### src/rtl/pc_sequencer.sv
// pc_sequencer: next-PC controller for the fetch stage (sequential, branch, jump, optional exception redirect)
// Ports: CLK/RST clock and sync active-high reset; pc/npc current PC and PC+4;
//        ihit/stall/halt fetch and pipeline control; br_taken/br_target, jmp/jmp_target redirects;
//        PCen/cpc PC register load enable and value; flush wrong-path kill; halted core frozen.
// Optional feature macro PC_EXCEPTION_EN adds exc input, epc output and the EXC_VECTOR redirect.
module pc_sequencer #(
    parameter int                WORD_W     = 32,
    parameter logic [WORD_W-1:0] EXC_VECTOR = 'h0000_0080
) (
    input  logic              CLK,
    input  logic              RST,
    input  logic [WORD_W-1:0] pc,
    input  logic [WORD_W-1:0] npc,
    input  logic              ihit,
    input  logic              stall,
    input  logic              halt,
    input  logic              br_taken,
    input  logic [WORD_W-1:0] br_target,
    input  logic              jmp,
    input  logic [WORD_W-1:0] jmp_target,
    output logic              PCen,
    output logic [WORD_W-1:0] cpc,
    output logic              flush,
    output logic              halted
`ifdef PC_EXCEPTION_EN
    ,
    input  logic              exc,
    output logic [WORD_W-1:0] epc
`endif
);
    typedef enum logic [1:0] {RUN, PEND, HALT} state_t;
    state_t            state, state_nx;
    logic [WORD_W-1:0] pend_tgt, pend_nx, redir, cpc_raw;
    logic              advance, redir_v, exc_v;
`ifdef PC_EXCEPTION_EN
    assign exc_v   = exc;
    assign redir_v = exc | br_taken | jmp;
    assign redir   = exc ? EXC_VECTOR : br_taken ? br_target : jmp_target;
`else
    assign exc_v   = 1'b0;
    assign redir_v = br_taken | jmp;
    assign redir   = br_taken ? br_target : jmp_target;
`endif
    assign advance = ihit & ~stall & ~RST & (state != HALT);
    assign halted  = state == HALT;
    assign cpc     = cpc_raw & ~WORD_W'(3);
    always_comb begin
        state_nx = state;
        pend_nx  = pend_tgt;
        PCen     = 1'b0;
        flush    = 1'b0;
        cpc_raw  = pc;
        if (!RST && state != HALT) begin
            if (halt) begin
                state_nx = HALT;
            end else if (state == RUN) begin
                if (redir_v && advance) begin
                    PCen    = 1'b1;
                    flush   = 1'b1;
                    cpc_raw = redir;
                end else if (redir_v) begin
                    pend_nx  = redir;
                    state_nx = PEND;
                end else begin
                    PCen    = advance;
                    cpc_raw = advance ? npc : pc;
                end
            end else begin
                // Only an exception may replace a latched target; it also wins this cycle's load.
                pend_nx = exc_v ? EXC_VECTOR : pend_tgt;
                if (advance) begin
                    PCen     = 1'b1;
                    flush    = 1'b1;
                    cpc_raw  = pend_nx;
                    state_nx = RUN;
                end
            end
        end
    end
    always_ff @(posedge CLK) begin
        if (RST) begin
            state    <= RUN;
            pend_tgt <= '0;
        end else begin
            state    <= state_nx;
            pend_tgt <= pend_nx;
        end
    end
`ifdef PC_EXCEPTION_EN
    always_ff @(posedge CLK) begin
        if (RST)
            epc <= '0;
        else if (exc && !halt && state != HALT)
            epc <= pc;
    end
`endif
endmodule

### config.mk
export PLATFORM = ihp-sg13g2
export DESIGN_NAME = pc_sequencer
export DESIGN_NICKNAME = d
export VERILOG_FILES = /design/src/rtl/pc_sequencer.sv
export SDC_FILE = /design/constraint.sdc
export NUM_CORES = 1
export LEC_CHECK = 0
export BUFFER_PORTS_ARGS = -buffer_cell sg13g2_buf_1
export CAP_MARGIN = 10
export CORE_UTILIZATION = 49
export DETAILED_ROUTE_END_ITERATION = 8
export MAX_ROUTING_LAYER = Metal4
export PLACE_DENSITY_LB_ADDON = 0.05
export SLEW_MARGIN = 5
export SYNTH_ARGS = -nofsm -noshare
export SYNTH_HDL_FRONTEND = slang
export SYNTH_SLANG_ARGS = --single-unit
### constraint.sdc
create_clock -name CLK -period 1.2 [get_ports CLK]
set_input_delay 0.12 -clock CLK [delete_from_list [all_inputs] [get_ports CLK]]
set_output_delay 0.12 -clock CLK [all_outputs]
set_load 0.02 [all_outputs]
---- Yosys cells after proc, flatten, opt, wreduce, memory -nomap -nowiden ----
Index checks and enable logic that the tools add are counted.
word-level totals
  input bits .............................. 135
  logic and storage cells ................. 47
  bits in registers ....................... 34
operators by class
  eq/ne operators ......................... 4
  mux-type cells .......................... 26
  bitwise operators ....................... 8
  reductions and logical operators ........ 7
operators with widths
  kind                                           number
  32-bit 2-to-1 mux                              11
  1-bit 2-to-1 mux                               10
  2-bit 2-to-1 mux                               5
  3-bit inequality test (second input constant)  2
  5-bit AND reduction                            1
  1-bit inverter                                 4
  4-bit AND reduction                            1
  1-bit bitwise AND                              3
  3-bit nonzero test                             1
  2-bit equality test (second input constant)    1
  1-bit logical AND                              2
  2-bit logical NOT                              1
  2-bit inequality test (second input constant)  1
  1-bit logical NOT                              1
  1-bit OR                                       1

---- Depth between registers and ports, before layout ----
Gate-level depths: netlist of run 1.
  word-level depth ........................ 10
  depth in mapped cells ................... 7
  mapped depth without buffers ............ 4

---- Worst setup path after synthesis of run 1 ----
OpenSTA, ideal clock, no wires.
  kind .................................... reg-to-output
  start point ............................. reg state[1]
  end point ............................... out cpc[23]
  buffers on the path ..................... 2
  slack ................................... 0.099 ns
  stages on the path, launching flop included .. 7
  data arrival time ....................... 0.981 ns
  path through ............................ dfrbpq_1 -> nor2b_1 -> nand3b_1 -> buf_2 -> buf_1 -> a21oi_1 -> a22oi_1
on the way
  word-level cells in the longest chain between the ends .. 8
RTL lines
  element                   RTL line  RTL
  start: declaration        32        state_t state, state_nx;
  start signal: assignment  85        state <= state_nx;
  2-bit inequality test     44, 53
  1-bit bitwise AND         44        assign advance = ihit & ~stall & ~RST & (state != HALT);
  32-bit 2-to-1 mux         66        cpc_raw = advance ? npc : pc;
  32-bit 2-to-1 mux         61        end else if (redir_v) begin
  32-bit 2-to-1 mux         57        if (redir_v && advance) begin
  32-bit 2-to-1 mux         56        end else if (state == RUN) begin
  32-bit 2-to-1 mux         54        if (halt) begin
  32-bit 2-to-1 mux *       53        if (!RST && state != HALT) begin
  end: declaration          22        output logic [WORD_W-1:0] cpc,
Mark *: on every way between the ends. The rest lies on a longest branch, timed or not.

---- Worst setup path after layout of run 1 ----
  start point ............................. reg state[1]
  end point ............................... out cpc[12]
Same word-level chain as after synthesis.

==> key figures, run 1 <==
Timing
  • Max_slew headroom: between 90% and 100%
  • Fin Setup TNS: -2.377 ns
  • Slew Viols, Final: 0
  • Hold WS: about 0.12 ns
  • Final period util: 106.1%
  • Maximum clock frequency: a little under 800 MHz
  • Final hold vios: 0
  • Setup WS post-layout: -0.07344 ns
  • Final min period: between 1 and 1.5 ns
  • RSZ-0062 raised after global routing: true
  • Setup Skew: roughly 0.0029 ns
  • Worst slew pin tran: between 0.2 and 0.25 ns
  • # setup viols final: 60
  • Pins over their fanout limit: 0

Setup path
  • RR Endpoint: pend_tgt[12]
  • R2R depth: 8
  • WS Path Type: reg2out
  • Worst-path cell chain: nor2b_2 -> nand3b_1 -> buf_4 -> buf_16 -> buf_8 -> a21oi_2 -> a22oi_1 -> buf_2
  • Internal reg-to-reg setup slack: -0.06 ns
  • FF-to-FF Start: state[0]
  • Critical-path top delay cell: dfrbpq_2
  • CP Launch Type: register
  • Required time at the worst-slack endpoint: ~1.1 ns
  • Crit path DAT: 1.15 ns
  • CP endpoint kind: primary output
  • Crit-path max FO: 7
  • Largest stage delay, worst path: around 0.20 ns

Yosys
  • Area contributors post-synth: dfrbpq_1 29%, a21oi_1 15%, mux2_1 10%, inv_1 9.4%, nor2_1 8.8%
  • Cell Area, Synth: about 5500 µm²
  • Commonest cells post-synth: 94 x inv_1, 92 x a21oi_1, 66 x nor2_1
  • Yosys cell types: 19
  • Most common cell in the netlist: inv_1
  • Synth Register Bits: 32
  • Mapped Cells: between 400 and 500
  • Yosys warns: 1
  • Post-synthesis sequential area ratio: around 29%
  • Dominant cell type by area after synthesis: dfrbpq_1
  • Yosys top cell area share: approximately 29%
  • Mean Syn Cell Area: 11.78 µm²
  • Post-synth top flop: dfrbpq_1

Clock network
  • CTS tree: built
  • Worst-path clk slew: around 0.04 ns
  • Clock sink count: 32
  • Worst-Skew Late Latency: around 0.22 ns
  • H-tree Lvls: 3
  • CTS buffer count: 9
  • Hold_buf cts: 0
  • Clock Tree Buf Depth: 2
  • CTS root buffer: buf_4

Floorplanning
  • Initial Util: between 50% and 60%
  • Die area: between 15,000 and 20,000 µm²
  • CORE AREA: roughly 11,000 µm²
  • Well Taps: 0
  • Die Span Y: approximately 140 µm
  • IO Count: 170
  • Site Rows: 27
  • DIE WIDTH: 140.5 µm

Worst hold path
  • Hold path depth: 2
  • Tightest Hold Check Type: in2reg
  • Hold path startpoint: RST
  • Hold EP: state[1]

GRT
  • GR Layer Usage Metal2: between 20% and 30%
  • Grt ovf: 0
  • Metal3 layer usage reported by global route: 15.37%
  • Largest net degree at the start of global routing: 9
  • Number of global-route vias before repair: roughly 3,900
  • Initial antenna violation count: 0
  • First-pass GRT wire length: 23,680 µm
  • Busiest grt layer: Metal2
  • Total track usage: ~14%
  • Metal4 Use GR: 0.2359%

Route
  • Antenna-violating nets left: 0
  • Drt wl/cell: ~22 µm
  • Via count: ~3,800
  • Vias per Instance: approximately 5.4
  • Iteration-0 DRC count of the detailed router: 200
  • Post-Route WL: 15,390 µm
  • DR pass1 iterations: 4
  • Post-route DRC: 0

Run
  • Max cap viols: 0

Place
  • Post-DP HPWL: ~12,000 µm
  • PortBufs: ~160
  • GPL Wtd Cong: 0.7260
  • Placed Area: between 7000 and 8000 µm²

Power and ir drop
  • Leak Pwr: slightly above 200 nW
  • PwrDens: 358.5 nW/µm²
  • Max rail drop VDD: 0.009457 V
  • Overall Power: slightly above 3 mW

Layout
  • Share of layout cells above drive strength 1: between 10% and 20%
  • Util after Layout: 78.45%
  • Post-Layout Inst Area: roughly 8400 µm²
  • # nets final: about 840
  • Area growth syn-to-layout: 54.32%
  • ANT cells: 0

Status
  • Failing checks: setup timing
  • Status: finished with violations
-- registers in the layout, summed over array words and instances (netlist names) --
| signal | cells |
|---|---|
| pend_tgt | 30 |
| state | 2 |
-- logic make-up after synthesis --
| group | synth area share, % |
|---|---|
| simple gates | 10.12 |
| buf+inv | 16.37 |
| mux | 9.982 |
| flops | 28.75 |
| other cells | 0.2662 |
| compound gates | 34.52 |
-- how the worst max path moves through the flow --
| stage | from | end | slack, ns |
|---|---|---|---|
| floorplan | state[1] | cpc[23] | 0.1 |
| finish | state[1] | cpc[12] | -0.07 |
| detailed placement | jmp | cpc[14] | 0.04 |
| CTS | state[1] | cpc[19] | -0.06 |
| global route | state[1] | cpc[12] | -0.16 |
| global placement | ihit | cpc[10] | 0.06 |
-- power by group --
part,total (mW),internal [mW],switching (mW)
registers,1.59,1.55,0.0375
logic,0.912,0.452,0.460
clock network,0.519,0.274,0.245
-- critical path, delay by kind of cell (launching register included) --
family,cells,cell delay [ns]
flip-flops,1,0.20
buffers and inverters,4,0.41
AO/OA/AOI/OAI,2,0.12
AND/OR/NAND/NOR,2,0.20
-- final cells by class --
class                      count  area [µm²]
clock buffer                   9       130.6
fill                         506        2312
inverter                      94       513.5
multi-input combinational    286        3206
sequential                    32        1571
tie                           34       246.8
timing repair buffer         251        2749
-- timing repair --
action	CTS	global route
pin swaps	10	40
endpoints found under the hold margin	0	0
resized for setup	84	80
setup buffers	4	9
setup endpoints to repair	31	62
-- routing by layer --
layer	routed length (µm)	part of all wire, %	vias to the layer above
Metal4	465	3.0	0
Metal3	6370	41	84
Metal5	0	0	-
Metal2	8555	56	1691
Metal1	-	-	2053
-- per-stage QoR --
stage	instances	setup WS, ns
after floorplan	495	0.09948
after global placement	685	0.06337
after detailed placement	685	0.03690
after CTS	698	-0.06204
after global routing	706	-0.1627
final	706	-0.07344
-- cells in the final DEF (no fill, tap or decap), types with 2 or more instances in the layout --
| cell type | Yosys | layout |
|---|---|---|
| a21oi_1 | 92 | 51 |
| a21oi_2 | 0 | 41 |
| a221oi_1 | 31 | 31 |
| a22oi_1 | 30 | 30 |
| buf_1 | 41 | 169 |
| buf_16 | 0 | 12 |
| buf_2 | 6 | 42 |
| buf_4 | 2 | 16 |
| buf_8 | 0 | 21 |
| dfrbpq_1 | 32 | 30 |
| dfrbpq_2 | 0 | 2 |
| inv_1 | 94 | 93 |
| mux2_1 | 30 | 30 |
| nor2_1 | 66 | 66 |
| o21ai_1 | 30 | 30 |
| tiehi | 1 | 32 |
| tielo | 1 | 2 |
(Power assumes the default switching activity.)
==> inputs of run 2 (changes only) <==
--- a/config.mk
+++ b/config.mk
@@ -7,8 +7,9 @@
 export LEC_CHECK = 0
 export BUFFER_PORTS_ARGS = -buffer_cell sg13g2_buf_1
 export CAP_MARGIN = 10
-export CORE_UTILIZATION = 49
+export CORE_UTILIZATION = 53
 export DETAILED_ROUTE_END_ITERATION = 8
+export HOLD_SLACK_MARGIN = 0.03
 export MAX_ROUTING_LAYER = Metal4
 export PLACE_DENSITY_LB_ADDON = 0.05
 export SLEW_MARGIN = 5
==> constraint.sdc (replaced) <==
create_clock -name CLK -period 1.6 [get_ports CLK]
set_input_delay 0.16 -clock CLK [delete_from_list [all_inputs] [get_ports CLK]]
set_output_delay 0.16 -clock CLK [all_outputs]
set_load 0.02 [all_outputs]
==> key figures, run 2 (same netlist as run 1, synthesis figures left out) <==
Status
  • Status: finished clean

Power and ir drop
  • Clock Power Share: 18.6%
  • Switching fraction of total power: about 24%
  • Max rail drop VDD: slightly below 0.006 V
  • Part of the power in combinational logic: 24.8%
  • Switching Power: between 500 and 600 µW
  • Leak Pwr: between 150 and 200 nW
  • Seq pwr share: around 56%
  • P_int: roughly 1.6 mW
  • PwrDens: 293.7 nW/µm²
  • Overall Power: about 2.1 mW

Floorplanning
  • Initial Util: 55.05%
  • Site Rows: 26
  • DIE WIDTH: 136.4 µm
  • Die area: about 19,000 µm²
  • CORE AREA: 9907 µm²
  • IO Count: 170
  • Well Taps: 0
  • Die Span Y: 136.4 µm

Clock network
  • CTS tree: built
  • CTS resizes: 0
  • Hold_buf cts: 0
  • Clock Tree Buf Depth: 2
  • Clock sink count: 32
  • Post-CTS setup buffer count: 0
  • CTS root buffer: buf_4
  • CTS buffer count: 9
  • H-tree Lvls: 3
  • Worst-Skew Late Latency: about 0.21 ns
  • Worst-path clk slew: roughly 0.040 ns

Layout
  • Storage cell area: 1568 µm²
  • Multi-input logic area: a little under 3000 µm²
  • Most common cell after layout, fill and taps aside: buf_1
  • # nets final: roughly 800
  • Largest registers: pend_tgt: 30 flops, state: 2 flops
  • Share of layout cells above drive strength 1: under 10%
  • Largest Register: pend_tgt
  • FILL cells: 560
  • Area growth syn-to-layout: 30.47%
  • Most frequent cells in the layout: 214 x buf_1, 94 x inv_1, 92 x a21oi_1
  • Largest register FFs: 30
  • ANT cells: 0

Timing
  • Maximum clock frequency: slightly below 700 MHz
  • Worst slew pin tran: 0.2351 ns
  • Slew Viols, Final: 0
  • Setup WS post-layout: between 0.1 and 0.15 ns
  • Fin Setup TNS: 0 ns
  • Final period util: 90.71%
  • RSZ-0062 raised after global routing: false
  • # setup viols final: 0
  • Final min period: 1.451 ns
  • Pins over their fanout limit: 0
  • Final hold vios: 0
  • Setup Skew: 0.002787 ns
  • Max_slew headroom: between 90% and 100%

Run
  • Max cap viols: 0

Setup path
  • RR Endpoint: pend_tgt[15]
  • Required time at the worst-slack endpoint: approximately 1.4 ns
  • Crit. Startpoint: state[1]
  • Internal reg-to-reg setup slack: 0.33 ns
  • Critical-path top delay cell: dfrbpq_1
  • Crit path DAT: around 1.3 ns
  • WS Path Type: reg2out
  • CP Launch Type: register
  • R2R depth: 5
  • Crit-path max FO: 8
  • CP endpoint kind: primary output
  • Largest stage delay, worst path: around 0.20 ns
  • Worst-path cell chain: nor2b_1 -> nand3b_1 -> buf_1 -> buf_1 -> a21oi_1 -> a22oi_1 -> buf_1
  • Critical Path Most Common Cell: buf_1
  • FF-to-FF Start: state[0]

GRT
  • Number of global-route vias before repair: around 3,800
  • Largest net degree at the start of global routing: 9
  • Initial antenna violation count: 0
  • Total track usage: roughly 15%
  • First-pass GRT wire length: between 20,000 and 25,000 µm
  • Grt ovf: 0

Route
  • Via count: approximately 3,800
  • Post-route DRC: 0
  • Iteration-0 DRC count of the detailed router: 310
  • DR pass1 iterations: 5
  • Vias per Instance: about 5.5
  • Antenna-violating nets left: 0
  • Post-Route WL: ~15,000 µm
  • Drt wl/cell: about 22 µm

Place
  • Pre-CTS setup slack: 0.2351 ns
  • Post-DP HPWL: about 12,000 µm
  • GPL Wtd Cong: roughly 0.70
  • PortBufs: between 150 and 200

Worst hold path
  • Hold path startpoint: RST
  • Hold path depth: 2
  • Hold EP: state[1]
  • Tightest Hold Check Type: in2reg
-- run 2: cell type report --
class	instances	share of cell area, %
Timing Repair Buffer	228	23.61
Inverter	94	7.190
Sequential cell	32	22.03
Multi-Input combinational cell	286	41.87
Tie cell	34	3.468
Clock buffer	9	1.836
-- run 2: per-stage QoR --
stage               std cells  hold WS (ns)  area [µm²]  utilization (%)
finish                    683        0.1687        7116            71.83
global route              683        0.1575        7116            71.83
CTS                       683        0.1486        7107            71.74
detailed placement        674        0.2983        6976            70.42
global placement          674        0.2926        6976            70.42
floorplan                 495        0.2780        5686                -
-- run 2: worst max-delay path by stage --
stage	endpoint	cells past startpoint	slack [ns]
global route	cpc[13]	7	0.02
CTS	cpc[7]	7	0.08
detailed placement	pend_tgt[15]	6	0.24
floorplan	cpc[23]	6	0.46
global placement	cpc[24]	7	0.25
finish	cpc[8]	7	0.15
-- run 2: power groups by stage --
stage | registers, mW | logic [mW] | clock network [mW]
2_1_floorplan | 1.19 | 0.333 | 0
3_3_place_gp | 1.19 | 0.496 | 0
3_5_place_dp | 1.19 | 0.511 | 0
4_1_cts | 1.18 | 0.513 | 0.399
5_1_grt | 1.19 | 0.584 | 0.431
6_report | 1.18 | 0.519 | 0.390
-- run 2: worst max-delay path, delay by kind of cell, from the launching register on --
family | cells | cell delay, ns
buffers and inverters | 3 | 0.46
and+or+nand+nor | 2 | 0.26
DFF | 1 | 0.20
AOI/OAI and AO/OA | 2 | 0.15
-- run 2: layer usage --
metal | wire [µm] | vias up | GRT usage (%) | share of wire (%)
Metal4 | 698 | 0 | 0.4056 | 4.7
Metal1 | - | 1998 | - | -
Metal5 | 0 | - | - | 0
Metal2 | 7948 | 1646 | 28.67 | 54
Metal3 | 6065 | 118 | 15.67 | 41
==> inputs of run 3 (changes only) <==
--- a/config.mk
+++ b/config.mk
@@ -7,7 +7,7 @@
 export LEC_CHECK = 0
 export BUFFER_PORTS_ARGS = -buffer_cell sg13g2_buf_1
 export CAP_MARGIN = 10
-export CORE_UTILIZATION = 53
+export CORE_UTILIZATION = 36
 export DETAILED_ROUTE_END_ITERATION = 8
 export HOLD_SLACK_MARGIN = 0.03
 export MAX_ROUTING_LAYER = Metal4
==> key figures, run 3 (same netlist as run 1, synthesis figures left out) <==
Setup path
  • WS Path Type: reg2out
  • Worst-path cell chain: or2_2 -> buf_2 -> buf_1 -> a21oi_1 -> o21ai_1 -> a22oi_1 -> buf_1
  • WP buf/inv: 3
  • Crit-path max FO: 7
  • Required time at the worst-slack endpoint: around 1.4 ns
  • Crit path DAT: 1.31 ns
  • CP Launch Type: register
  • Critical-path top delay cell: dfrbpq_1
  • Largest stage delay, worst path: ~0.21 ns
  • FF-to-FF Start: state[0]
  • Top delay family on crit path: buffers and inverters
  • CP endpoint kind: primary output
  • Critical Path Most Common Cell: buf_1
  • Crit. Startpoint: state[0]

Timing
  • Worst slew pin tran: 0.2608 ns
  • Final min period: 1.468 ns
  • Maximum clock frequency: 681.4 MHz
  • Slew Viols, Final: 0
  • # setup viols final: 0
  • Setup Skew: roughly 0.0030 ns
  • Final hold vios: 0
  • Final period util: between 90% and 100%
  • Max_slew headroom: 89.60%
  • Setup WS post-layout: approximately 0.13 ns
  • Pins over their fanout limit: 0

Place
  • Post-DP HPWL: between 10,000 and 15,000 µm
  • GPL Wtd Cong: between 0.7 and 0.8
  • Pre-CTS setup slack: around 0.11 ns
  • PortBufs: 159

Worst hold path
  • Tightest Hold Check Type: in2reg
  • Hold path startpoint: RST

Floorplanning
  • Die Span Y: approximately 160 µm
  • CORE AREA: between 10,000 and 15,000 µm²
  • Well Taps: 0
  • Site Rows: 32
  • IO Count: 170
  • Die area: between 20,000 and 25,000 µm²
  • DIE WIDTH: roughly 160 µm
  • Initial Util: between 30% and 40%

GRT
  • Largest net degree at the start of global routing: 9
  • Initial antenna violation count: 0
  • Number of global-route vias before repair: around 3,800
  • Grt ovf: 0
  • First-pass GRT wire length: 22,740 µm
  • Total track usage: 10.84%

Layout
  • # nets final: between 800 and 900
  • Share of layout cells above drive strength 1: slightly below 3%
  • Largest register FFs: 30
  • Storage cell area: around 1600 µm²
  • FILL cells: 990
  • Area growth syn-to-layout: 30.31%
  • Most frequent cells in the layout: 218 x buf_1, 94 x inv_1, 92 x a21oi_1
  • ANT cells: 0
  • Multi-input logic area: 2981 µm²
  • Largest registers: pend_tgt: 30 flops, state: 2 flops
  • Most common cell after layout, fill and taps aside: buf_1
  • Largest Register: pend_tgt

Route
  • Via count: roughly 3,600
  • Post-route DRC: 0
  • Antenna-violating nets left: 0
  • DR pass1 iterations: 4
  • Vias per Instance: between 5 and 6
  • Drt wl/cell: ~22 µm
  • Post-Route WL: approximately 15,000 µm
  • Iteration-0 DRC count of the detailed router: 129

Clock network
  • CTS root buffer: buf_4
  • Worst-path clk slew: roughly 0.040 ns
  • H-tree Lvls: 3
  • Post-CTS setup buffer count: 0
  • Worst-Skew Late Latency: approximately 0.21 ns
  • Clock sink count: 32
  • Clock Tree Buf Depth: 2
  • CTS buffer count: 9
  • Hold_buf cts: 0
  • CTS resizes: 0
  • CTS tree: built

Power and ir drop
  • PwrDens: about 300 nW/µm²
  • Max rail drop VDD: approximately 0.0043 V
  • Overall Power: 2.087 mW
  • Leak Pwr: around 500 nW

Run
  • Max cap viols: 0

Status
  • Status: finished clean
-- run 3: changes by cell type in the layout (fill, tap and decap cells not counted), sizes merged --
cell  before  now
buf      237  236
-- run 3: layout make-up --
class,count,area share [%]
inverters,94,7.199
repair buffers,227,23.49
clock buffers,9,1.838
multi-input cells,286,41.95
tie cells,34,3.472
flip-flops and latches,32,22.06
-- run 3: worst paths after layout --
path         cells past startpoint  slack [ns]      endpoint
min                              2        0.18  pend_tgt[22]
min reg2reg                      2        0.31   pend_tgt[9]
max                              7        0.13       cpc[16]
max reg2reg                      6        0.21   pend_tgt[2]
-- run 3: per-layer routing --
layer	track usage [%]	vias to the layer above	routed length (µm)
Metal1	-	1999	-
Metal4	0	0	100
Metal3	13.08	29	6725
Metal5	-	-	0
Metal2	18.80	1529	8091
-- run 3: per-stage QoR --
stage	utilization (%)	TNS, ns	cells	hold slack (ns)	instance area (µm²)
finish	48.00	0	682	0.1829	7107
global route	48.00	-0.005736	682	0.1914	7107
CTS	47.90	0	682	0.1748	7092
detailed placement	47.02	0	673	0.2964	6962
global placement	47.02	0	673	0.2938	6962
floorplan	-	0	495	0.2780	5686
-- run 3: power breakdown --
part           switching [mW]  internal (mW)
registers              0.0202           1.16
clock network           0.187          0.205
logic                   0.302          0.213
total                   0.509           1.58
